File: config.mk
export PLATFORM = ihp-sg13g2
export DESIGN_NAME = udp_tx_arbiter
export DESIGN_NICKNAME = d
export VERILOG_FILES = /design/src/rtl/udp_tx_arbiter.sv
export SDC_FILE = /design/constraint.sdc
export NUM_CORES = 1
export LEC_CHECK = 0
export BUFFER_PORTS_ARGS = -buffer_cell sg13g2_buf_4
export CAP_MARGIN = 20
export CELL_PAD_IN_SITES_DETAIL_PLACEMENT = 1
export CELL_PAD_IN_SITES_GLOBAL_PLACEMENT = 1
export CORE_ASPECT_RATIO = 0.8
export CORE_MARGIN = 25
export CORE_UTILIZATION = 42
export DETAILED_ROUTE_END_ITERATION = 7
export PLACE_DENSITY_LB_ADDON = 0.1
export SLEW_MARGIN = 40
export SYNTH_ARGS = -nofsm -noshare
export SYNTH_HDL_FRONTEND = slang
export SYNTH_SLANG_ARGS = --single-unit
export TNS_END_PERCENT = 1
File: constraint.sdc
create_clock -name sys_clk -period 2.67 [get_ports sys_clk]
set_clock_uncertainty 0.15 [all_clocks]
set_input_delay 0.267 -clock sys_clk [delete_from_list [all_inputs] [get_ports sys_clk]]
set_output_delay 0.267 -clock sys_clk [all_outputs]
set_load 0.02 [all_outputs]
File: src/rtl/udp_tx_arbiter.sv
// udp_tx_arbiter: shares one UDP transmit core between two packetizers.
// ch0 carries AD/net samples and ch1 carries image data. Each channel's start
// pulse and length are latched as a pending request. One channel is granted
// per packet. The core handshake and data are steered to that channel, and an
// inter-packet gap and a stall watchdog are enforced.
//
//   state    | meaning
//   ---------+-----------------------------------------------------------
//   ST_IDLE  | no packet in flight; grant the next eligible pending channel
//   ST_START | one-cycle udp_tx_start_en to the core; grant already valid
//   ST_SEND  | core owns the granted channel; wait for done or watchdog
//   ST_GAP   | grant released; hold off GAP_CYC cycles before next packet
`timescale 1ns/1ps

module udp_tx_arbiter #(
    parameter int DATA_W      = 32,
    parameter int GAP_CYC     = 12,
    parameter int TIMEOUT_CYC = 65535
) (
    input  logic              sys_clk,
    input  logic              sys_rst,
    input  logic              arb_en,
    input  logic [1:0]        arb_mode,
    input  logic              ch0_start_en,
    input  logic [15:0]       ch0_byte_num,
    input  logic [DATA_W-1:0] ch0_tx_data,
    output logic              ch0_tx_req,
    output logic              ch0_tx_done,
    input  logic              ch1_start_en,
    input  logic [15:0]       ch1_byte_num,
    input  logic [DATA_W-1:0] ch1_tx_data,
    output logic              ch1_tx_req,
    output logic              ch1_tx_done,
    output logic              udp_tx_start_en,
    output logic [15:0]       udp_tx_byte_num,
    output logic [DATA_W-1:0] udp_tx_data,
    input  logic              udp_tx_req,
    input  logic              udp_tx_done,
    output logic [1:0]        grant,
    output logic              busy,
    output logic              err_timeout,
    output logic              err_overrun,
    output logic              err_zero_len
);

    // One shared down-counter serves both the watchdog and the gap timer.
    localparam int CNT_MAX = (TIMEOUT_CYC > GAP_CYC) ? TIMEOUT_CYC : GAP_CYC;
    localparam int CNT_W   = $clog2(CNT_MAX + 1);

    typedef enum logic [1:0] {
        ST_IDLE  = 2'd0,
        ST_START = 2'd1,
        ST_SEND  = 2'd2,
        ST_GAP   = 2'd3
    } state_t;

    state_t            r_state;
    state_t            w_state_nxt;
    logic [1:0]        r_pend;
    logic [15:0]       r_len0;
    logic [15:0]       r_len1;
    logic              r_rr_last;
    logic [1:0]        r_grant;
    logic [15:0]       r_byte_num;
    logic [CNT_W-1:0]  r_cnt;
    logic              r_err_overrun;
    logic              r_err_zero_len;

    logic              w_req0_ok;
    logic              w_req1_ok;
    logic              w_set0;
    logic              w_set1;
    logic              w_elig0;
    logic              w_elig1;
    logic              w_pick0;
    logic              w_pick1;
    logic              w_take;
    logic              w_timeout;
    logic              w_in_send;
    logic              w_send_end;

    // Request qualification: zero-length starts are dropped, repeats while
    // pending are ignored so the first length is kept.
    assign w_req0_ok = ch0_start_en & (ch0_byte_num != 16'd0);
    assign w_req1_ok = ch1_start_en & (ch1_byte_num != 16'd0);
    assign w_set0    = w_req0_ok & ~r_pend[0];
    assign w_set1    = w_req1_ok & ~r_pend[1];

    // Mode 01 locks out ch1, mode 10 locks out ch0. With both eligible, mode 11
    // always picks ch0; mode 00 picks the channel that did not go last.
    assign w_elig0 = r_pend[0] & (arb_mode != 2'b10);
    assign w_elig1 = r_pend[1] & (arb_mode != 2'b01);
    assign w_pick0 = w_elig0 & (~w_elig1 | (arb_mode == 2'b11) | r_rr_last);
    assign w_pick1 = w_elig1 & ~w_pick0;

    // FSM next-state and per-cycle strobes.
    always_comb begin
        w_state_nxt = r_state;
        w_take      = 1'b0;
        w_timeout   = 1'b0;
        unique case (r_state)
            ST_IDLE: begin
                if (arb_en && (w_pick0 || w_pick1)) begin
                    w_take      = 1'b1;
                    w_state_nxt = ST_START;
                end
            end
            ST_START: begin
                w_state_nxt = ST_SEND;
            end
            ST_SEND: begin
                if (udp_tx_done) begin
                    w_state_nxt = ST_GAP;
                end else if (r_cnt == '0) begin
                    w_timeout   = 1'b1;
                    w_state_nxt = ST_GAP;
                end
            end
            ST_GAP: begin
                if (r_cnt == '0) begin
                    w_state_nxt = ST_IDLE;
                end
            end
            default: begin
                w_state_nxt = ST_IDLE;
            end
        endcase
    end

    assign w_in_send  = (r_state == ST_SEND);
    assign w_send_end = w_in_send & (w_state_nxt == ST_GAP);

    // FSM state register.
    always_ff @(posedge sys_clk) begin
        if (sys_rst) begin
            r_state <= ST_IDLE;
        end else begin
            r_state <= w_state_nxt;
        end
    end

    // Pending flags and latched lengths; a grant consumes the flag it picks.
    always_ff @(posedge sys_clk) begin
        if (sys_rst) begin
            r_pend <= 2'b00;
            r_len0 <= 16'd0;
            r_len1 <= 16'd0;
        end else begin
            r_pend[0] <= (r_pend[0] & ~(w_take & w_pick0)) | w_set0;
            r_pend[1] <= (r_pend[1] & ~(w_take & w_pick1)) | w_set1;
            if (w_set0) begin
                r_len0 <= ch0_byte_num;
            end
            if (w_set1) begin
                r_len1 <= ch1_byte_num;
            end
        end
    end

    // Grant, outgoing length and round-robin history; grant drops with SEND.
    always_ff @(posedge sys_clk) begin
        if (sys_rst) begin
            r_grant    <= 2'b00;
            r_byte_num <= 16'd0;
            r_rr_last  <= 1'b1;
        end else if (w_take) begin
            r_grant    <= {w_pick1, w_pick0};
            r_byte_num <= w_pick0 ? r_len0 : r_len1;
            r_rr_last  <= w_pick1;
        end else if (w_send_end) begin
            r_grant    <= 2'b00;
        end
    end

    // Watchdog / gap down-counter, reloaded on entry to SEND and to GAP.
    always_ff @(posedge sys_clk) begin
        if (sys_rst) begin
            r_cnt <= '0;
        end else if (r_state == ST_START) begin
            r_cnt <= CNT_W'(TIMEOUT_CYC - 1);
        end else if (w_send_end) begin
            r_cnt <= CNT_W'(GAP_CYC - 1);
        end else if (r_cnt != '0) begin
            r_cnt <= r_cnt - 1'b1;
        end
    end

    // Request error pulses, registered so they stay clean through reset.
    always_ff @(posedge sys_clk) begin
        if (sys_rst) begin
            r_err_overrun  <= 1'b0;
            r_err_zero_len <= 1'b0;
        end else begin
            r_err_overrun  <= (w_req0_ok & r_pend[0]) | (w_req1_ok & r_pend[1]);
            r_err_zero_len <= (ch0_start_en & (ch0_byte_num == 16'd0))
                            | (ch1_start_en & (ch1_byte_num == 16'd0));
        end
    end

    // Payload mux from the granted channel; zero when nobody owns the core.
    always_comb begin
        udp_tx_data = '0;
        if (r_grant[0]) begin
            udp_tx_data = ch0_tx_data;
        end else if (r_grant[1]) begin
            udp_tx_data = ch1_tx_data;
        end
    end

    assign ch0_tx_req      = udp_tx_req  & r_grant[0] & w_in_send;
    assign ch1_tx_req      = udp_tx_req  & r_grant[1] & w_in_send;
    assign ch0_tx_done     = udp_tx_done & r_grant[0] & w_in_send;
    assign ch1_tx_done     = udp_tx_done & r_grant[1] & w_in_send;
    assign udp_tx_start_en = (r_state == ST_START);
    assign udp_tx_byte_num = r_byte_num;
    assign grant           = r_grant;
    assign busy            = (r_state != ST_IDLE);
    assign err_timeout     = w_timeout;
    assign err_overrun     = r_err_overrun;
    assign err_zero_len    = r_err_zero_len;

endmodule

==> results of run 1 <==
[how the worst min path moves through the flow]
stage,endpoint,slack [ns],cells past startpoint
2_1_floorplan,r_len0[0]$_SDFFE_PP0P_,0.13,2
3_3_place_gp,r_len0[9]$_SDFFE_PP0P_,0.14,2
3_5_place_dp,r_len0[9]$_SDFFE_PP0P_,0.15,2
4_1_cts,r_len0[14]$_SDFFE_PP0P_,0.004,3
5_1_grt,r_len0[6]$_SDFFE_PP0P_,0.01,3
6_report,r_len0[14]$_SDFFE_PP0P_,0.02,3
[where the power goes]
group	switching, W	internal (W)
Sequential	0.000100	0.00170
Combinational	0.000393	0.000380
Clock	0.000387	0.000903
[sequential cells by signal, indices dropped and copies added (netlist names)]
| signal | flops |
|---|---|
| r_cnt | 16 |
| r_len0 | 16 |
| r_pend | 2 |
| r_state | 2 |
| err_zero_len | 1 |
| r_len1 | 16 |
| grant | 2 |
| udp_tx_byte_num | 16 |
| err_overrun | 1 |
| r_rr_last | 1 |
[cells in the final DEF, fill, tap and decap left out]
| cell type | instances |
|---|---|
| a21o_1 | 5 |
| a21oi_1 | 61 |
| a221oi_1 | 2 |
| a22oi_1 | 33 |
| and2_1 | 23 |
| and3_1 | 19 |
| and4_1 | 1 |
| buf_1 | 41 |
| buf_16 | 16 |
| buf_2 | 1 |
| buf_4 | 163 |
| buf_8 | 1 |
| dfrbpq_1 | 73 |
| dlygate4sd3_1 | 13 |
| inv_1 | 51 |
| mux2_1 | 16 |
| nand2_1 | 40 |
| nand2_2 | 1 |
| nand2b_1 | 4 |
| nand3_1 | 7 |
| nand3b_1 | 2 |
| nand4_1 | 2 |
| nor2_1 | 11 |
| nor2_2 | 1 |
| nor2b_1 | 3 |
| nor3_1 | 8 |
| nor3_2 | 2 |
| nor4_1 | 11 |
| nor4_2 | 2 |
| o21ai_1 | 34 |
| or2_1 | 2 |
| or4_1 | 2 |
| tiehi | 73 |
| xnor2_1 | 5 |
| xor2_1 | 6 |
[cell type report]
type / count / area share [%]
multi-input combinational: 303 / 27.9
timing repair buffer: 218 / 25.9
clock inverter: 7 / 0.342
clock buffer: 17 / 6.73
sequential: 73 / 32.1
inverter: 44 / 2.15
tie: 73 / 4.76
[synthesized netlist by cell type]
library cell | number | share of area [%]
dfrbpq_1 | 73 | 49
nor2_1 | 11 | 1.1
and2_1 | 23 | 2.9
nand3_1 | 7 | 0.87
buf_1 | 20 | 2.0
nor3_2 | 2 | 0.45
or2_1 | 2 | 0.25
nor2_2 | 1 | 0.15
and3_1 | 19 | 3.3
nor3_1 | 8 | 1.0
buf_8 | 4 | 1.3
xor2_1 | 6 | 1.2
buf_4 | 2 | 0.40
a221oi_1 | 2 | 0.40
nand2b_1 | 4 | 0.50
or4_1 | 2 | 0.40
nor2b_1 | 3 | 0.37
a22oi_1 | 33 | 4.9
inv_1 | 44 | 3.3
tiehi | 1 | 0.10
a21o_1 | 5 | 0.87
mux2_1 | 16 | 4.0
nor4_1 | 11 | 1.6
nand2_2 | 1 | 0.15
nand3b_1 | 2 | 0.35
a21oi_1 | 61 | 7.6
nand2_1 | 40 | 4.0
xnor2_1 | 5 | 1.0
and4_1 | 1 | 0.20
nand4_1 | 2 | 0.30
o21ai_1 | 34 | 4.2
nor4_2 | 2 | 0.60
buf_2 | 9 | 1.1
[worst max-delay path, delay by kind of cell, from the launching register on]
kind / cells / cell delay [ns]
AND/OR/NAND/NOR: 4 / 0.85
flip-flops: 1 / 0.23
buffers and inverters: 1 / 0.15
[logic make-up (layout without fill, tap and decap cells)]
group                  after synthesis  after routing  share of synthesized area [%]
AND/OR/NAND/NOR                    141            141                           18.5
buffers and inverters               79            286                           8.10
XOR/XNOR                            11             11                           2.19
multiplexers                        16             16                           3.99
other                                1             73                         0.0997
AO/OA/AOI/OAI                      135            135                           18.0
flip-flops                          73             73                           49.1
[metal layers]
metal   vias to the layer above  share of wire, %  wire length (µm)  GRT usage, %
Metal5                        -                 0                 0             0
Metal4                        0              0.68               154             0
Metal3                       44                44              9860          14.4
Metal2                     1950                56             12600          23.2
Metal1                     2115                 -                 -             -
[per-stage QoR]
stage / area, µm² / cells / utilization, % / setup WS, ns
finish: 11100 / 735 / 67.0 / 0.726
global route: 11100 / 735 / 67.0 / 0.612
CTS: 11100 / 735 / 67.0 / 0.702
detailed placement: 10100 / 698 / 61.0 / 0.843
global placement: 10100 / 698 / 61.0 / 0.939
floorplan: 7810 / 528 / - / 1.07
==> impl_metrics.yaml, run 1 <==
floorplanning:
  initial_core_util_pct: 43.9
  die_h_um: 168
  die_area_um2: 33100
  core_um2: 16600
  pin_count: 164
  die_w_um: 197
  rows: 30
  taps: 0
route:
  drt_iter0_markers: 259
  wl_mm: 22.6
  wl_per_cell_um: 30.8
  vias: 4109
  drtAntennaViolNets: 0
  drc: 0
  viasPerCell: 5.59
  dr.pass1.iters: 4
global_route:
  grt_max_degree: 17
  antenna_found_initial: 0
  grt_pass1_vias: 4486
  grt_pass1_wl_mm: 33.8
  gr-usage-all-layers_pct: 9.15
  grt_overflow: 0
power_and_ir_drop:
  total_power_w: 0.00386
  powerDensity_nw_per_um2: 347
  leakage_nw: 355
  irDropWorstVdd_uv: 3590
synth:
  postSynthCellCount: 456
  synth.avg_cell_area_um2: 16.0
  yosysWarnings: 1
  yosys_register_bits: 73
  synth_cell_type_count: 33
  synth_seq_area_share_pct: 49.1
  synth.cell_area_um2: 7280
sta:
  slew_headroom_pct: 79.4
  period_minus_slack_ns: 1.94
  setup_viol: 0
  rsz0062_at_grt: "no"
  worstMarginPinSlew_ns: 0.517
  maxSlewViolCount: 0
  timing.fmax_mhz: 514
  tns_ns: 0
  fin_crit_sh_pct: 72.8
  holdWs_ns: 0.0192
  fanout_violations: 1
  hold_violations: 0
clock_tree:
  h-tree-depth: 4
  cts.sinks: 73
  clock-root-buffer: "buf_8"
  postCtsSetupBuffers: 0
  hold_buffers: 13
  clk_pin_slew_ns: 0.03
  clock_latency_ns: 0.30
  ctsResizeCount: 0
  cts_tree: "built"
  cts_made_buffers: 17
  cts_buffer_depth: 2
worst_setup_path:
  cp-endpoint: "err_timeout"
  r2r_end: "udp_tx_byte_num[11]$_SDFFE_PP0P_"
  cp-end-kind: "output pin"
  crit_top_cell: "or4_1"
  cp-start-kind: "flip-flop"
  crit_slowest_cell: "or4_1"
  max_stage_delay_ns: 0.30
  cp.arrival_ns: 1.53
  path_cells: "or4_1 -> or4_1 -> or2_1 -> nor4_1 -> buf_4"
  rr_worst_depth: 7
  cp-startpoint: "r_cnt[1]$_SDFFE_PP0P_"
  reg2reg_slack_ns: 0.81
  worstSetupPathType: "flip-flop to output pin"
  timing.rr.start: "r_state[0]$_SDFF_PP0_"
  worstPathRequired_ns: 2.25
  path_max_fanout: 5
job:
  drv_cap: 0
final_layout:
  n_antenna_cell: 0
  fin_nets: 835
  fill_cells: 1070
  regArea_um2: 3580
  multi_input_area_um2: 3110
  syn_to_final_growth_pct: 52.8
  drive_gt1_share_pct: 25.4
worst_hold_path:
  hold_class: "input pin to flip-flop"
  min_from: "ch0_byte_num[14]"
run_status:
  violations: "fanout limit"
  status: "finished, violations left"
placement:
  portBuffers: 163
  dp_hpwl_mm: 18.0
  finalWeightedCongestion: 0.633
No activity file was read; power rests on OpenSTA's default activity.
==> inputs of run 2 (changes only) <==
--- a/config.mk
+++ b/config.mk
@@ -11,7 +11,7 @@
 export CELL_PAD_IN_SITES_GLOBAL_PLACEMENT = 1
 export CORE_ASPECT_RATIO = 0.8
 export CORE_MARGIN = 25
-export CORE_UTILIZATION = 42
+export CORE_UTILIZATION = 39
 export DETAILED_ROUTE_END_ITERATION = 7
 export PLACE_DENSITY_LB_ADDON = 0.1
 export SLEW_MARGIN = 40
==> constraint.sdc (replaced) <==
create_clock -name sys_clk -period 2 [get_ports sys_clk]
set_clock_uncertainty 0.15 [all_clocks]
set_input_delay 0.2 -clock sys_clk [delete_from_list [all_inputs] [get_ports sys_clk]]
set_output_delay 0.2 -clock sys_clk [all_outputs]
set_load 0.02 [all_outputs]
==> impl_metrics.yaml, run 2 (synthesis results as in run 1) <==
run_status:
  status: "finished, violations left"
  violations: "fanout limit"
sta:
  rsz0062_at_grt: "no"
  timing.fmax_mhz: 543
  fin_crit_sh_pct: 92.1
  fanout_violations: 1
  period_minus_slack_ns: 1.84
  slew_headroom_pct: 85.7
  hold_violations: 0
  tns_ns: 0
  setup_viol: 0
  worstMarginPinSlew_ns: 0.359
  maxSlewViolCount: 0
floorplanning:
  core_um2: 17800
  die_h_um: 172
  die_area_um2: 34900
  die_w_um: 203
  rows: 31
  pin_count: 164
  initial_core_util_pct: 40.8
  taps: 0
worst_setup_path:
  cp.arrival_ns: 1.49
  path_max_fanout: 5
  timing.rr.start: "r_state[0]$_SDFF_PP0_"
  cp-startpoint: "r_cnt[1]$_SDFFE_PP0P_"
  cp-end-kind: "output pin"
  worstSetupPathType: "flip-flop to output pin"
  cp-start-kind: "flip-flop"
  worstPathRequired_ns: 1.65
global_route:
  grt_overflow: 0
  metal3_usage_pct: 15.3
  grt_busiest_layer: "Metal2"
  grt_pass1_vias: 4381
  grt_pass1_wl_mm: 33.5
  metal4_usage_pct: 0
  antenna_found_initial: 0
  grt_max_degree: 17
  gr-usage-all-layers_pct: 8.67
  grt_use_metal2_pct: 19.9
clock_tree:
  cts_made_buffers: 17
  clk_pin_slew_ns: 0.03
  cts.sinks: 73
  postCtsSetupBuffers: 0
  cts_buffer_depth: 2
  h-tree-depth: 4
  clock-root-buffer: "buf_8"
  cts_tree: "built"
  clock_latency_ns: 0.29
final_layout:
  final_cell_mix: "buf_4, dfrbpq_1, tiehi"
  finish.utilization_pct: 63.0
  n_antenna_cell: 0
  final_common_cell: "buf_4"
  layout.cells.non_filler: 742
  fin_nets: 842
  fill_cells: 1156
  drive_gt1_share_pct: 25.3
  syn_to_final_growth_pct: 54.3
route:
  dr.pass1.iters: 4
  vias: 3972
  wl_mm: 22.7
  wl_per_cell_um: 30.6
  drtAntennaViolNets: 0
  drc: 0
  drt_iter0_markers: 212
  viasPerCell: 5.35
placement:
  finalWeightedCongestion: 0.642
  portBuffers: 163
  dp_hpwl_mm: 19.0
  place_inst: 699
power_and_ir_drop:
  irDropWorstVdd_uv: 8100
  leakage_nw: 431
  total_power_w: 0.00513
  powerDensity_nw_per_um2: 457
job:
  drv_cap: 0
worst_hold_path:
  hold_class: "input pin to flip-flop"
  min_from: "ch1_byte_num[10]"
## run 2: cell types whose count changed in the layout (fill, tap and decap cells not counted)
cell           previous run  this run
buf_2                     1         2
dlygate4sd3_1            13        19
## run 2: through the flow
step	setup slack (ns)	hold slack, ns	area, µm²
after global routing	0.0792	0.0116	11200
final	0.159	0.0295	11200
after detailed placement	0.245	0.147	10100
after global placement	0.343	0.142	10100
after floorplan	0.467	0.127	7810
after CTS	0.151	0.0185	11200
## run 2: timing repair
item | in CTS | in global routing
setup endpoints to repair | 0 | 0
endpoints found under the hold margin | 22 | 0
resized for setup | 0 | 0
hold buffers | 19 | 0
## run 2: worst paths after layout
check                                                   endpoint  slack, ns  cells after the start
worst max-delay path                                 err_timeout       0.16                      5
worst min-delay path                     r_len1[10]$_SDFFE_PP0P_       0.03                      3
worst max register to register  udp_tx_byte_num[11]$_SDFFE_PP0P_       0.39                      8
worst min register to register            r_len0[5]$_SDFFE_PP0P_       0.15                      2
## run 2: where the power goes
group / total [W] / switching [W] / internal (W)
Clock: 0.00171 / 0.000503 / 0.00121
Sequential: 0.00239 / 0.000127 / 0.00227
Combinational: 0.00103 / 0.000515 / 0.000515
## run 2: area by class of cell
type	instances	area [µm²]	area share, %
flip-flops and latches	73	3580	31.8
multi-input cells	303	3110	27.7
repair buffers	225	2990	26.6
clock buffers	17	749	6.67
tie cells	73	530	4.72
inverters	44	240	2.13
clock inverters	7	38.1	0.339
## run 2: critical path: stages, from the launching register on
cell	delay, ns
dfrbpq_1	0.22
or4_1	0.28
or4_1	0.22
or2_1	0.19
nor4_1	0.14
buf_4	0.15
## run 2: metal layers
layer | wire, µm | vias up
Metal5 | 0 | -
Metal1 | - | 2130
Metal2 | 11400 | 1806
Metal3 | 11200 | 36
Metal4 | 132 | 0
==> inputs of run 3 (changes only) <==
--- a/config.mk
+++ b/config.mk
@@ -5,14 +5,13 @@
 export SDC_FILE = /design/constraint.sdc
 export NUM_CORES = 1
 export LEC_CHECK = 0
-export BUFFER_PORTS_ARGS = -buffer_cell sg13g2_buf_4
-export CAP_MARGIN = 20
 export CELL_PAD_IN_SITES_DETAIL_PLACEMENT = 1
 export CELL_PAD_IN_SITES_GLOBAL_PLACEMENT = 1
 export CORE_ASPECT_RATIO = 0.8
 export CORE_MARGIN = 25
-export CORE_UTILIZATION = 39
+export CORE_UTILIZATION = 48
 export DETAILED_ROUTE_END_ITERATION = 7
+export DONT_BUFFER_PORTS = 1
 export PLACE_DENSITY_LB_ADDON = 0.1
 export SLEW_MARGIN = 40
 export SYNTH_ARGS = -nofsm -noshare
==> impl_metrics.yaml, run 3 (synthesis results as in run 1) <==
run_status:
  status: "finished, violations left"
  violations: "fanout limit"
floorplanning:
  rows: 28
  die_w_um: 188
  pin_count: 164
  die_area_um2: 30100
  die_h_um: 160
  initial_core_util_pct: 50.3
  taps: 0
  core_um2: 14500
placement:
  dp_hpwl_mm: 15.3
  portBuffers: 0
  finalWeightedCongestion: 0.678
clock_tree:
  clock_latency_ns: 0.34
  cts_made_buffers: 17
  cts.sinks: 73
  h-tree-depth: 4
  clock-root-buffer: "buf_4"
  cts_tree: "built"
  cts_buffer_depth: 2
  clk_pin_slew_ns: 0.03
  postCtsSetupBuffers: 0
worst_setup_path:
  timing.rr.start: "r_cnt[1]$_SDFFE_PP0P_"
  cp.arrival_ns: 1.55
  cp-start-kind: "flip-flop"
  worstSetupPathType: "flip-flop to output pin"
  rr_worst_depth: 6
  worstPathRequired_ns: 1.65
  cp-end-kind: "output pin"
  path_max_fanout: 5
  reg2reg_slack_ns: 0.34
  r2r_end: "r_cnt[6]$_SDFFE_PP0P_"
worst_hold_path:
  hold_depth: 5
  hold_class: "input pin to flip-flop"
  whs_endpoint: "err_zero_len$_SDFF_PP0_"
  min_from: "ch1_byte_num[13]"
global_route:
  metal4_usage_pct: 0
  metal3_usage_pct: 14.3
  gr-usage-all-layers_pct: 8.67
  antenna_found_initial: 0
  grt_pass1_vias: 3832
  grt_use_metal2_pct: 21.2
  grt_pass1_wl_mm: 28.9
  grt_overflow: 0
  grt_max_degree: 31
  grt_busiest_layer: "Metal2"
final_layout:
  fin_nets: 698
  n_antenna_cell: 0
  fill_cells: 957
  final_cell_mix: "dfrbpq_1, tiehi, a21oi_1"
  syn_to_final_growth_pct: 21.3
  drive_gt1_share_pct: 4.85
  multi_input_area_um2: 3110
  regArea_um2: 3580
sta:
  fin_crit_sh_pct: 94.9
  tns_ns: 0
  slew_headroom_pct: 81.7
  timing.fmax_mhz: 527
  worstMarginPinSlew_ns: 0.459
  rsz0062_at_grt: "no"
  holdWs_ns: 0.0368
  fanout_violations: 1
  period_minus_slack_ns: 1.90
  setup_viol: 0
  hold_violations: 0
  maxSlewViolCount: 0
route:
  metal2Wirelength_mm: 10.3
  dr_wl_metal4_um: 204
  wl_per_cell_um: 33.0
  viasPerCell: 5.95
  drt_iter0_markers: 175
  wl_mm: 19.7
  drc: 0
  wl_metal3_mm: 9.29
  drtAntennaViolNets: 0
  vias: 3561
  dr.pass1.iters: 4
job:
  drv_cap: 0
power_and_ir_drop:
  leakage_nw: 341
  powerDensity_nw_per_um2: 483
  irDropWorstVdd_uv: 4640
==> run 3: cell type report <==
type	count	share of cell area, %
flip-flops and latches	73	40.5
repair buffers	81	10.7
clock buffers	17	4.44
inverters	44	2.71
multi-input cells	303	35.2
tie cells	73	6.00
clock inverters	7	0.431
==> run 3: worst max-delay path, cell delays in order (launching register included) <==
cell	delay, ns
dfrbpq_1	0.22
or4_1	0.29
or4_1	0.23
or2_1	0.18
nor4_1	0.12
buf_1	0.16
==> run 3: worst max-delay path by stage <==
| stage | from | end | slack, ns | cells after the start |
|---|---|---|---|---|
| detailed placement | grant[1]$_SDFFE_PP0P_ | udp_tx_data[3] | 0.36 | 7 |
| global placement | ch1_byte_num[1] | r_len1[9]$_SDFFE_PP0P_ | 0.40 | 6 |
| finish | r_cnt[1]$_SDFFE_PP0P_ | err_timeout | 0.10 | 5 |
| CTS | grant[0]$_SDFFE_PP0P_ | udp_tx_data[3] | 0.06 | 6 |
| floorplan | r_cnt[1]$_SDFFE_PP0P_ | err_timeout | 0.47 | 6 |
| global route | grant[1]$_SDFFE_PP0P_ | udp_tx_data[3] | 0.0009 | 7 |
==> run 3: power breakdown <==
group	internal [W]	switching (W)
Sequential	0.00226	0.000158
Clock	0.000613	0.000405
Combinational	0.000368	0.000456
==> run 3: timing repair <==
item                       4_1_cts  5_1_grt
hold buffers                    37        0
hold endpoints to repair        48        0
resized for setup                1        2
setup endpoints to repair        1        8
pin swaps                        0        1
gates cloned                     0        0
==> run 3: routing by layer <==
layer   part of all wire, %  vias to the layer above
Metal5                    0                        -
Metal4                  1.0                        0
Metal3                   47                       35
Metal2                   52                     1678
Metal1                    -                     1848
==> run 3: through the flow <==
stage	utilization [%]	power [W]	cells	instance area, µm²	worst slack [ns]
after floorplan	-	0.00304	528	7810	0.467
after global placement	53.6	0.00316	532	7760	0.404
after detailed placement	53.6	0.00319	532	7760	0.356
after CTS	60.8	0.00428	593	8800	0.0599
after global routing	61.0	0.00446	598	8840	0.000864
final	61.0	0.00427	598	8840	0.103
